$ cat src/rtl/cpu_stk.sv
`default_nettype none
// ============================================================================
// Module  : cpu_stk
// Purpose : Parametrised accumulator CPU with a data-memory handshake, a
//           hardware call/return stack, and sticky HALT and FAULT states.
// Rev     : 1.0
// ============================================================================
module cpu_stk #(
  parameter int DW = 8,
  parameter int AW = 8,
  parameter int PW = 8,
  parameter int SD = 4
) (
  input  logic          clk,
  input  logic          rst,
  input  logic [15:0]   inst,
  output logic [PW-1:0] pc,
  output logic [AW-1:0] addr,
  output logic [DW-1:0] wdata,
  input  logic [DW-1:0] rdata,
  output logic          mem_req,
  output logic          mem_we,
  input  logic          mem_ack,
  output logic          halted,
  output logic          fault,
  output logic [DW-1:0] z
);

  localparam int SPW = $clog2(SD + 1);
  localparam int IW  = (SD > 1) ? $clog2(SD) : 1;

  typedef enum logic [1:0] {
    S_RUN   = 2'd0,
    S_MEM   = 2'd1,
    S_HALT  = 2'd2,
    S_FAULT = 2'd3
  } state_t;

  state_t         r_state;
  logic [SPW-1:0] r_sp;
  logic [PW-1:0]  r_stack [SD];
  logic           r_wr_phase;
  logic [DW-1:0]  r_rdata;

  logic          w_is_imm, w_is_ctl, w_is_alu;
  logic          w_rd_op, w_wr_op, w_halt_now;
  logic          w_push_ok, w_pop_ok, w_alu_done;
  logic          w_eq, w_lt, w_gt, w_jump;
  logic [1:0]    w_op;
  logic [PW-1:0] w_pc_inc;
  logic [DW-1:0] w_x, w_x0, w_y0, w_x1, w_y1, w_s, w_rev, w_r;

  assign w_is_imm   = (inst[15:14] == 2'b00);
  assign w_is_ctl   = (inst[15:14] == 2'b01);
  assign w_is_alu   = inst[15];
  assign w_op       = inst[13:12];
  assign w_rd_op    = w_is_alu && (inst[9:8] == 2'b11);
  assign w_wr_op    = w_is_alu && inst[7];
  assign w_pc_inc   = pc + PW'(1);
  assign w_halt_now = (&pc) || (inst == 16'h0000) || (w_is_ctl && (w_op == 2'b11));

  assign w_push_ok = (r_state == S_RUN) && !w_halt_now && w_is_ctl &&
                     (w_op == 2'b00) && (r_sp != SPW'(SD));
  assign w_pop_ok  = (r_sp != '0);

  // A combined read+write instruction completes only after its second handshake
  assign w_alu_done = ((r_state == S_RUN) && !w_halt_now && w_is_alu && !w_rd_op && !w_wr_op) ||
                      ((r_state == S_MEM) && mem_ack && !(w_rd_op && w_wr_op && !r_wr_phase));

  always_comb begin
    w_x = z;
    case (inst[9:8])
      2'b00:   w_x = z;
      2'b01:   w_x = DW'(addr);
      2'b10:   w_x = DW'(pc);
      default: w_x = r_wr_phase ? r_rdata : rdata;
    endcase
    w_x0 = inst[1] ? '0 : w_x;
    w_y0 = inst[0] ? '0 : wdata;
    w_x1 = inst[3] ? ~w_x0 : w_x0;
    w_y1 = inst[2] ? ~w_y0 : w_y0;
    w_s  = inst[4] ? (w_x1 + w_y1) : (w_x1 & w_y1);
    w_rev = '0;
    for (int i = 0; i < DW; i++) begin
      w_rev[i] = w_s[DW-1-i];
    end
    w_r = inst[5] ? w_rev : w_s;
    if (inst[6]) begin
      w_r = ~w_r;
    end
  end

  assign w_eq   = (w_r == '0);
  assign w_lt   = w_r[DW-1];
  assign w_gt   = !w_eq && !w_lt;
  assign w_jump = (inst[12] && w_gt) || (inst[11] && w_lt) || (inst[10] && w_eq);

  always_ff @(posedge clk or posedge rst) begin
    if (rst) begin
      r_state    <= S_RUN;
      pc         <= '0;
      addr       <= '0;
      wdata      <= '0;
      z          <= '0;
      r_sp       <= '0;
      mem_req    <= 1'b0;
      mem_we     <= 1'b0;
      r_wr_phase <= 1'b0;
      r_rdata    <= '0;
      halted     <= 1'b0;
      fault      <= 1'b0;
    end else begin
      case (r_state)
        S_RUN: begin
          if (w_halt_now) begin
            r_state <= S_HALT;
            halted  <= 1'b1;
          end else if (w_is_imm) begin
            if (inst[13]) addr  <= AW'(inst[11:0]);
            if (inst[12]) wdata <= DW'(inst[11:0]);
            pc <= w_pc_inc;
          end else if (w_is_ctl) begin
            case (w_op)
              2'b00: begin
                if (w_push_ok) begin
                  r_sp <= r_sp + SPW'(1);
                  pc   <= PW'(addr);
                end else begin
                  r_state <= S_FAULT;
                  fault   <= 1'b1;
                end
              end
              2'b01: begin
                if (w_pop_ok) begin
                  r_sp <= r_sp - SPW'(1);
                  pc   <= r_stack[IW'(r_sp - SPW'(1))];
                end else begin
                  r_state <= S_FAULT;
                  fault   <= 1'b1;
                end
              end
              default: pc <= w_pc_inc;
            endcase
          end else if (w_rd_op || w_wr_op) begin
            // Read goes first when an instruction both reads and writes
            r_state    <= S_MEM;
            mem_req    <= 1'b1;
            mem_we     <= !w_rd_op;
            r_wr_phase <= 1'b0;
          end
        end
        S_MEM: begin
          if (mem_ack) begin
            if (w_rd_op && w_wr_op && !r_wr_phase) begin
              r_rdata    <= rdata;
              r_wr_phase <= 1'b1;
              mem_we     <= 1'b1;
            end else begin
              r_state    <= S_RUN;
              mem_req    <= 1'b0;
              mem_we     <= 1'b0;
              r_wr_phase <= 1'b0;
            end
          end
        end
        default: ;
      endcase

      if (w_alu_done) begin
        z  <= w_r;
        pc <= w_jump ? PW'(addr) : w_pc_inc;
        if (inst[14]) addr  <= AW'(w_r);
        if (inst[13]) wdata <= w_r;
      end
    end
  end

  always_ff @(posedge clk) begin
    if (w_push_ok) begin
      r_stack[IW'(r_sp)] <= w_pc_inc;
    end
  end

endmodule
`default_nettype wire

$ cat config.mk
export PLATFORM = asap7
export DESIGN_NAME = cpu_stk
export DESIGN_NICKNAME = d
export VERILOG_FILES = /design/src/rtl/cpu_stk.sv
export SDC_FILE = /design/constraint.sdc
export NUM_CORES = 1
export LEC_CHECK = 0
export BUFFER_PORTS_ARGS = -buffer_cell BUFx4_ASAP7_75t_R
export CORE_UTILIZATION = 40
export CORNER = TC
export CTS_CLUSTER_SIZE = 28
export DETAILED_ROUTE_END_ITERATION = 8
export SLEW_MARGIN = 20
export SYNTH_ARGS = -nofsm -noshare
export SYNTH_HDL_FRONTEND = slang
export SYNTH_SLANG_ARGS = --single-unit
$ cat constraint.sdc
# times in ps, capacitances in fF
create_clock -name clk -period 1130 [get_ports clk]
set_input_delay 169.5 -clock clk [delete_from_list [all_inputs] [get_ports clk]]
set_output_delay 169.5 -clock clk [all_outputs]
set_load 2 [all_outputs]
==> key figures, run 1 <==
Synth
  – Prevailing post-synth register cell: DFFASRHQNx1
  – Synth top area share: 0.2021
  – Synth area leaders: DFFASRHQNx1, DFFHQNx1, NAND2x1
  – Syn Area/Cell: 0.1239 um2
  – Async S/R FF share, synth: 0.6098
  – Area of the mapped netlist: 93.79 um2
  – Seq/Total Area, Yosys: 0.3016
  – Post-synth top cells: NAND2x1, INVx1, OA21x2
  – Synth area leader: DFFASRHQNx1
  – Synth cell types: 40
  – Count leader, synth: NAND2x1
  – Yosys reg bits: 82
  – Mapped Cells: 757
  – Synth warn: 1

Worst setup path
  – R2r setup slk: 489 ps
  – Crit path capture type: flip-flop
  – Setup CP Type: primary input to flip-flop
  – Worst Setup Start Kind: primary input
  – Reg2Reg Capture Point: pc[3]$_DFFE_PP0P_
  – CP max-delay cell: AO221x1
  – CP Cell Sequence: BUFx4 -> INVx2 -> AND2x4 -> AO21x1 -> OR4x1 -> AND2x2 -> FAx1 -> INVx1 -> NAND2x1 -> AND4x1 -> OAI21x1 -> AO32x1 -> AO221x1 -> XNOR2x2 -> NAND2x1 -> AO211x2 -> AO221x1 -> NAND2x2 -> AOI211x1
  – Maximum fanout along the worst path: 19
  – Cells on worst reg2reg path: 18
  – Worst EP arrival: 744 ps
  – WP data required: 1187 ps
  – Max incr delay on CP: 57 ps
  – Worst r2r src: r_wr_phase$_DFFE_PP0P_

Placement
  – Dpl cell area: 101.8 um2
  – Number of placed instances, taps included: 935
  – Detailed placement HPWL: 1.653 mm
  – I/O Buffers: 62
  – Gpl congestion: 0.5726

Min path
  – Hold EP: fault$_DFFE_PP0P_
  – Hold Path Cell Cnt: 1
  – Min-delay src: fault$_DFFE_PP0P_
  – HP Class: flip-flop to flip-flop

Timing
  – Worst hold slack: 54.99 ps
  – Final setup skew: 4.342 ps
  – Slew @ Worst Pin: 189.6 ps
  – Final worst-path cycle share: 0.6085
  – Setup TNS: 0 ps
  – Final Hold Vio Count: 0
  – RSZ-0062 raised after global routing: false
  – Max-slew violations: 0
  – Slew headroom: 0.4075
  – Crit path time final: 687.6 ps
  – Setup violations, final: 0
  – Fmax: 1454 MHz

Layout
  – Syn-to-layout area delta: 11.32%
  – Share of layout cells above drive strength 1: 0.3591
  – Final nets: 864
  – Final core utilization: 0.4519
  – Non-Filler Instances: 953
  – Antenna diodes: 0
  – Post-route cell area: 104.4 um2

Pwr
  – Sw power: 0.00006206 W
  – Cell Int Power: 0.0001268 W
  – Net Sw Frac: 0.3284
  – Gate power share: 0.274
  – Pwr Density: 1810 nW/um2
  – Sequential share of power: 0.393
  – Clock group share of total power: 0.333
  – P_leak: 95.60 nW
  – Peak supply drop: 0.7310 mV

Clock tree
  – Clock Tree Buf Depth: 2
  – Register clock-pin slew on the reported worst setup and hold paths: 27 ps
  – Post-CTS Setup Inserts: 0
  – Hold-fix buffers, CTS: 0
  – # resized after CTS: 0
  – CTS tree: done
  – H-Tree Depth: 3
  – CTS sink cnt: 82
  – CTS buffer count: 9
  – Clock Latency Late Sink: 66 ps
  – Clock root cell: BUFx4

Floorplan
  – Die Area: 299.7 um2
  – Die W: 17.31 um
  – Initial Util: 0.4059
  – IO Pins: 63
  – Die Y: 17.31 um
  – Rows: 56
  – Core Region: 231.1 um2

Route
  – ANT nets after route: 0
  – M4 WL: 153 um
  – Uppermost routed layer: M5
  – Vias: 7029
  – Total Wirelength: 2.203 mm
  – Vias per inst: 7.376
  – Wl on M2: 907 um
  – M3 Routed Length: 1.081 mm
  – Router iterations before antenna repair: 4
  – Avg WL per Cell: 2.312 um
  – DR DRC count: 0
  – First DRT Iteration DRCs: 173

Global route
  – Largest net degree at the start of global routing: 51
  – Number of global-route vias before repair: 6186
  – Total congestion overflow: 0
  – Total track usage: 0.08888
  – First-pass GRT wire length: 3.384 mm

Job
  – Max Cap Viol: 0

Status
  – Result of the run: finished, final reports clean
[worst max-delay path: cells and delay by family]
kind	cells	cell delay, ps
compound gates	7	207
xor+xnor	1	39
fa+ha+maj	1	22
buf+inv	3	82
simple gates	7	215
[per-layer routing]
layer  GRT usage  vias up
M4       0.01725       63
M3        0.1763      330
M1             -     2690
M6             0        0
M5       0.02416        0
M2        0.2164     3946
M7             0        -
[power by group through the flow]
stage,registers [W],clock network [W],logic (W)
floorplan,0.0000772,0,0.0000443
global placement,0.0000771,0,0.0000510
detailed placement,0.0000771,0,0.0000511
CTS,0.0000743,0.0000636,0.0000512
global route,0.0000742,0.0000659,0.0000542
finish,0.0000742,0.0000629,0.0000519
[layout by cell type (no fill, tap or decap), types with 20 or more instances in the layout]
cell | synthesis | final
TIEHIx1 | 1 | 50
XNOR2x2 | 32 | 32
AND2x2 | 35 | 35
INVx1 | 81 | 80
NAND2x1 | 93 | 93
NOR2x1 | 44 | 44
BUFx4 | 0 | 71
DFFASRHQNx1 | 50 | 50
OR3x1 | 23 | 23
OA21x2 | 73 | 73
OA211x2 | 33 | 33
AOI21x1 | 25 | 25
DFFHQNx1 | 32 | 32
AO21x1 | 50 | 50
OR2x2 | 20 | 20
[worst max path at each step]
stage | start | to | depth (start not counted)
4_1_cts | inst[9] | pc[3]$_DFFE_PP0P_ | 19
6_report | inst[9] | pc[3]$_DFFE_PP0P_ | 19
5_1_grt | inst[9] | pc[0]$_DFFE_PP0P_ | 19
3_3_place_gp | inst[9] | pc[0]$_DFFE_PP0P_ | 19
3_5_place_dp | inst[9] | pc[3]$_DFFE_PP0P_ | 19
2_1_floorplan | inst[9] | pc[0]$_DFFE_PP0P_ | 20
[cell families (layout without fill, tap and decap cells)]
kind of cell | count (synthesis) | in the layout | share of synthesized area
AND/OR/NAND/NOR | 267 | 267 | 0.2591
flip-flops | 82 | 82 | 0.3016
other | 1 | 50 | 0.0004663
AO/OA/AOI/OAI | 235 | 235 | 0.2880
XOR/XNOR | 37 | 37 | 0.06327
adder cells (fa/ha/maj) | 4 | 4 | 0.006373
buffers and inverters | 131 | 166 | 0.08114
[per-stage QoR]
stage | setup slack (ps) | total power (W)
2_1_floorplan | 449.3 | 0.0001215
4_1_cts | 451.8 | 0.0001891
3_3_place_gp | 381.2 | 0.0001281
6_report | 442.4 | 0.0001890
3_5_place_dp | 378.0 | 0.0001282
5_1_grt | 427.5 | 0.0001942
[layout make-up]
class                      instances  area [um2]
fill                            1251       126.7
multi-input combinational        543       57.85
sequential                        82       28.29
timing repair buffer              66       7.086
inverter                          84       3.732
tap                              112       3.266
tie                               50       2.187
clock buffer                      12       1.633
clock inverter                     4      0.3645
[flip-flops by register name, indices dropped and copies added, names as in the netlist, 2 cells and up]
register / cells
r_stack: 32
addr: 8
pc: 8
r_rdata: 8
wdata: 8
z: 8
r_sp: 3
r_state: 2
No activity file was read; power rests on OpenSTA's default activity.
==> inputs of run 2 (changes only) <==
==> constraint.sdc (replaced) <==
# times in ps, capacitances in fF
create_clock -name clk -period 560 [get_ports clk]
set_input_delay 84 -clock clk [delete_from_list [all_inputs] [get_ports clk]]
set_output_delay 84 -clock clk [all_outputs]
set_load 2 [all_outputs]
==> key figures, run 2 (synthesized netlist as in run 1, its figures left out) <==
Global route
  – Grt M2 use: 0.2316
  – First-pass GRT wire length: 3.537 mm
  – Total track usage: 0.09349
  – Largest net degree at the start of global routing: 51
  – Number of global-route vias before repair: 6522
  – M4 usage: 0.01764
  – Busiest grt layer: M2
  – GR Layer Usage M3: 0.1878
  – Total congestion overflow: 0

Layout
  – Sequential Area: 28.29 um2
  – Final core utilization: 0.4879
  – Biggest register: r_stack
  – Most frequent cells in the layout: NAND2x1, BUFx3, INVx1, OA21x2, BUFx4
  – Antenna diodes: 0
  – Largest register FFs: 32
  – Area occupied by multi-input gates: 58.10 um2
  – Syn-to-layout area delta: 20.19%
  – Share of layout cells above drive strength 1: 0.4255
  – Non-Filler Instances: 1045
  – FILL cells: 1295
  – Final nets: 956

Timing
  – Final setup skew: 5.574 ps
  – Final Hold Vio Count: 0
  – Slew headroom: 0.4977
  – Fmax: 1757 MHz
  – Slew @ Worst Pin: 160.7 ps
  – Setup violations, final: 8
  – Setup TNS: -52.97 ps
  – Final worst-path cycle share: 1.016
  – Final WS setup: -9.057 ps
  – RSZ-0062 raised after global routing: true
  – Crit path time final: 569.1 ps
  – Max-slew violations: 0

Route
  – ANT nets after route: 0
  – Avg WL per Cell: 2.218 um
  – DR DRC count: 0
  – Vias per inst: 7.177
  – Total Wirelength: 2.318 mm
  – Vias: 7500
  – First DRT Iteration DRCs: 215
  – Router iterations before antenna repair: 4

Clock tree
  – CTS sink cnt: 82
  – Clock root cell: BUFx4
  – Clock Latency Late Sink: 67 ps
  – CTS tree: done
  – Register clock-pin slew on the reported worst setup and hold paths: 30 ps
  – Clock Tree Buf Depth: 2
  – CTS buffer count: 9
  – H-Tree Depth: 3
  – Hold-fix buffers, CTS: 0

Placement
  – Detailed placement HPWL: 1.782 mm
  – Gpl congestion: 0.5819
  – I/O Buffers: 62
  – Number of placed instances, taps included: 1023
  – Pre-CTS setup slack: -73.94 ps

Floorplan
  – Die Area: 299.7 um2
  – IO Pins: 63
  – Rows: 56
  – Core Region: 231.1 um2
  – Die W: 17.31 um
  – Die Y: 17.31 um
  – Initial Util: 0.4059

Worst setup path
  – Crit path capture type: flip-flop
  – WP data required: 619 ps
  – Setup CP Type: flip-flop to flip-flop
  – Worst Setup Start Kind: flip-flop
  – Worst EP arrival: 628 ps
  – Maximum fanout along the worst path: 8

Min path
  – HP Class: primary input to asynchronous set/reset pin

Status
  – Result of the run: finished with violations
  – Failing checks: negative setup slack

Job
  – Max Cap Viol: 0

Pwr
  – Total Power: 0.0004084 W
  – P_leak: 108.3 nW
  – Pwr Density: 3623 nW/um2
  – Peak supply drop: 1.128 mV
## run 2: layer usage
metal,wire (um),share of wire
M7,0,0
M6,0,0
M5,46,0.020
M4,169,0.073
M3,1126,0.49
M2,976,0.42
## run 2: timing repair
action	in CTS	in global routing
resized for setup	2	1
pin swaps	21	1
endpoints found under the setup margin	8	8
cloned	1	0
setup buffers	2	1
## run 2: stage by stage
step | hold WS [ps] | cell area, um2
final | 28.04 | 112.7
after global routing | 25.04 | 112.7
after CTS | 41.37 | 112.1
after detailed placement | 56.43 | 109.7
after global placement | 56.09 | 109.7
after floorplan | 53.63 | 96.20
## run 2: cell type report
type,instances,area share
Clock buffer,14,0.01604
Clock inverter,2,0.001681
Inverter,84,0.03389
Multi-Input combinational cell,544,0.5154
Sequential cell,82,0.2509
Tap cell,112,0.02897
Tie cell,50,0.01940
Timing Repair Buffer,157,0.1337
## run 2: worst max-delay path, stage by stage (launching register included)
cell and delay, ps:
DFFASRHQNx1 69, INVx2 27, OR2x2 28, AOI21x1 11, OR4x1 40, AND2x2 26, FAx1 20, INVx1 23
NAND2x1 21, AND4x1 33, OAI21x1 11, AO32x1 32, AO221x1 35, XNOR2x2 36, NAND2x1 11, AO211x2 26
AO221x2 48, NAND2x2 31, AOI211x1 26
## run 2: worst paths after layout
| check | from | end | slack (ps) | cells past startpoint |
|---|---|---|---|---|
| setup reg to reg | r_wr_phase$_DFFE_PP0P_ | pc[3]$_DFFE_PP0P_ | -9 | 18 |
| setup / recovery | r_wr_phase$_DFFE_PP0P_ | pc[3]$_DFFE_PP0P_ | -9 | 18 |
| max in group asynchronous | rst | z[3]$_DFFE_PP0P_ | 433 | 4 |
| hold reg to reg | halted$_DFFE_PP0P_ | halted$_DFFE_PP0P_ | 55 | 1 |
| min in group clk | rdata[5] | r_rdata[5]$_DFFE_PP0P_ | 43 | 2 |
| hold / removal | rst | r_rdata[2]$_DFFE_PP0P_ | 28 | 2 |
## run 2: power by group
| part | switching, W | total [W] | leakage, nW | internal (W) |
|---|---|---|---|---|
| clock network | 0.0000663 | 0.000129 | 2.58 | 0.0000628 |
| registers | 0 | 0.000150 | 16.5 | 0.000150 |
| logic | 0.0000643 | 0.000130 | 89.2 | 0.0000652 |
==> inputs of run 3 (changes only) <==
--- a/config.mk
+++ b/config.mk
@@ -5,6 +5,7 @@
 export SDC_FILE = /design/constraint.sdc
 export NUM_CORES = 1
 export LEC_CHECK = 0
+export ABC_AREA = 1
 export BUFFER_PORTS_ARGS = -buffer_cell BUFx4_ASAP7_75t_R
 export CORE_UTILIZATION = 40
 export CORNER = TC
==> key figures, run 3 <==
Status
  – Result of the run: finished, final reports clean

Synth
  – Synth cell types: 38
  – Async S/R FF share, synth: 0.6098
  – Yosys reg bits: 82
  – Mapped Cells: 869
  – Prevailing post-synth register cell: DFFASRHQNx1
  – Synth area leaders: DFFASRHQNx1, NOR2x1, DFFHQNx1
  – Synth warn: 1
  – Post-synth top cells: INVx1, NOR2x1, NAND2x1
  – Area of the mapped netlist: 103.5 um2
  – Syn Area/Cell: 0.1191 um2
  – Synth area leader: DFFASRHQNx1
  – Seq/Total Area, Yosys: 0.2733
  – Synth top area share: 0.1832
  – Count leader, synth: INVx1

Route
  – Wl on M2: 1.083 mm
  – M3 Routed Length: 1.177 mm
  – M4 WL: 241 um
  – Total Wirelength: 2.559 mm
  – Avg WL per Cell: 2.150 um
  – Vias: 8245
  – Router iterations before antenna repair: 3
  – Vias per inst: 6.929
  – ANT nets after route: 0
  – First DRT Iteration DRCs: 120
  – DR DRC count: 0

Timing
  – Slew @ Worst Pin: 186.3 ps
  – Final Hold Vio Count: 0
  – Max-slew violations: 0
  – Crit path time final: 550.2 ps
  – Final setup skew: 6.142 ps
  – RSZ-0062 raised after global routing: true
  – Setup violations, final: 0
  – Slew headroom: 0.4177
  – Final worst-path cycle share: 0.9824
  – Fmax: 1818 MHz

Worst setup path
  – WP data required: 611 ps
  – Maximum fanout along the worst path: 8
  – Crit path capture type: flip-flop
  – Worst Setup Start Kind: flip-flop
  – Worst EP arrival: 601 ps
  – Setup CP Type: flip-flop to flip-flop

Layout
  – Area occupied by multi-input gates: 66.13 um2
  – Sequential Area: 28.29 um2
  – Biggest register: r_stack
  – Final nets: 1095
  – Share of layout cells above drive strength 1: 0.2752
  – FILL cells: 1408
  – Largest register FFs: 32
  – Syn-to-layout area delta: 21.68%
  – Most frequent cells in the layout: INVx1, NOR2x1, BUFx3, NAND2x1, AO21x1
  – Antenna diodes: 0
  – Most common cell after layout, fill and taps aside: INVx1
  – Non-Filler Instances: 1190

Global route
  – Total track usage: 0.09594
  – Largest net degree at the start of global routing: 51
  – First-pass GRT wire length: 3.946 mm
  – Total congestion overflow: 0
  – Number of global-route vias before repair: 7391

Placement
  – Gpl congestion: 0.5834
  – Detailed placement HPWL: 2.050 mm
  – I/O Buffers: 62
  – Number of placed instances, taps included: 1163

Floorplan
  – Rows: 59
  – Die W: 18.08 um
  – Die Y: 18.08 um
  – Die Area: 327.0 um2
  – Initial Util: 0.4051
  – Core Region: 255.5 um2
  – IO Pins: 63

Min path
  – HP Class: primary input to flip-flop

Clock tree
  – Clock Latency Late Sink: 70 ps
  – Clock Tree Buf Depth: 2
  – CTS sink cnt: 82
  – H-Tree Depth: 3
  – Clock root cell: BUFx4
  – CTS buffer count: 9
  – Hold-fix buffers, CTS: 0
  – CTS tree: done
  – Register clock-pin slew on the reported worst setup and hold paths: 31 ps

Job
  – Max Cap Viol: 0

Pwr
  – Peak supply drop: 2.782 mV
  – P_leak: 94.80 nW
  – Total Power: 0.001281 W
  – Pwr Density: 10180 nW/um2
## run 3: cell type report
| class | count | area share |
|---|---|---|
| clock buffers | 9 | 0.007294 |
| clock inverters | 7 | 0.01331 |
| inverters | 139 | 0.05036 |
| multi-input cells | 611 | 0.5252 |
| flip-flops and latches | 82 | 0.2246 |
| well taps | 118 | 0.02732 |
| tie cells | 50 | 0.01737 |
| repair buffers | 174 | 0.1345 |
## run 3: layer usage
metal	share of wire	global-route usage
M6	0	0
M7	0	0
M2	0.42	0.2468
M5	0.022	0.01893
M4	0.094	0.02156
M3	0.46	0.1822
## run 3: stage by stage
step           area (um2)  TNS (ps)  hold slack, ps  setup WS [ps]  utilization
2_1_floorplan       105.9    -195.9           53.77         -27.43            -
3_3_place_gp        121.9    -323.0           56.06         -43.43       0.4773
3_5_place_dp        121.9    -347.2           55.73         -45.56       0.4773
4_1_cts             124.6         0           35.69          3.625       0.4878
5_1_grt             125.9    -91.36           33.60         -13.47       0.4929
6_report            125.9         0           37.98          9.838       0.4929
## run 3: critical path: stages, from the launching register on
cell	delay, ps
DFFASRHQNx1	66
BUFx6f	26
BUFx3	21
NAND2x2	12
AOI21x1	19
NAND2x2	20
NAND2x1	14
NAND2x1	21
FAx1	33
BUFx3	29
XOR2x2	33
AOI21x1	13
AND2x2	30
INVx2	9
NAND3x1	11
NAND2x1	23
INVx2	15
NOR2x2	15
NAND3x2	18
NAND2x2	32
INVx6	19
OR3x1	34
AOI21x1	12
## run 3: logic make-up after synthesis
group | after synthesis | synth area share
xor+xnor | 23 | 0.03564
simple gates | 312 | 0.2999
buf+inv | 176 | 0.09200
fa+ha+maj | 1 | 0.001972
other cells | 1 | 0.0004227
flops | 82 | 0.2733
compound gates | 274 | 0.2967
## run 3: power by group
group	internal [W]	total, W	switching [W]
Clock	0.0000405	0.000122	0.0000810
Sequential	0.000288	0.000340	0.0000526
Combinational	0.000373	0.000819	0.000446
## run 3: worst paths after layout
kind,start,end,depth (start not counted),slack [ps]
max reg2reg,r_wr_phase$_DFFE_PP0P_,pc[3]$_DFFE_PP0P_,22,10
min in group asynchronous,rst,r_rdata[1]$_DFFE_PP0P_,3,59
max,r_wr_phase$_DFFE_PP0P_,pc[3]$_DFFE_PP0P_,22,10
min,rdata[3],r_rdata[3]$_DFFE_PP0P_,3,38
min reg2reg,halted$_DFFE_PP0P_,halted$_DFFE_PP0P_,1,54
max in group asynchronous,rst,wdata[3]$_DFF_PP0_,3,446
## run 3: what timing repair did
item | CTS | global route
endpoints found under the setup margin | 8 | 8
resized for setup | 0 | 9
pin swaps | 3 | 41
gates cloned | 1 | 0
setup buffers | 0 | 10
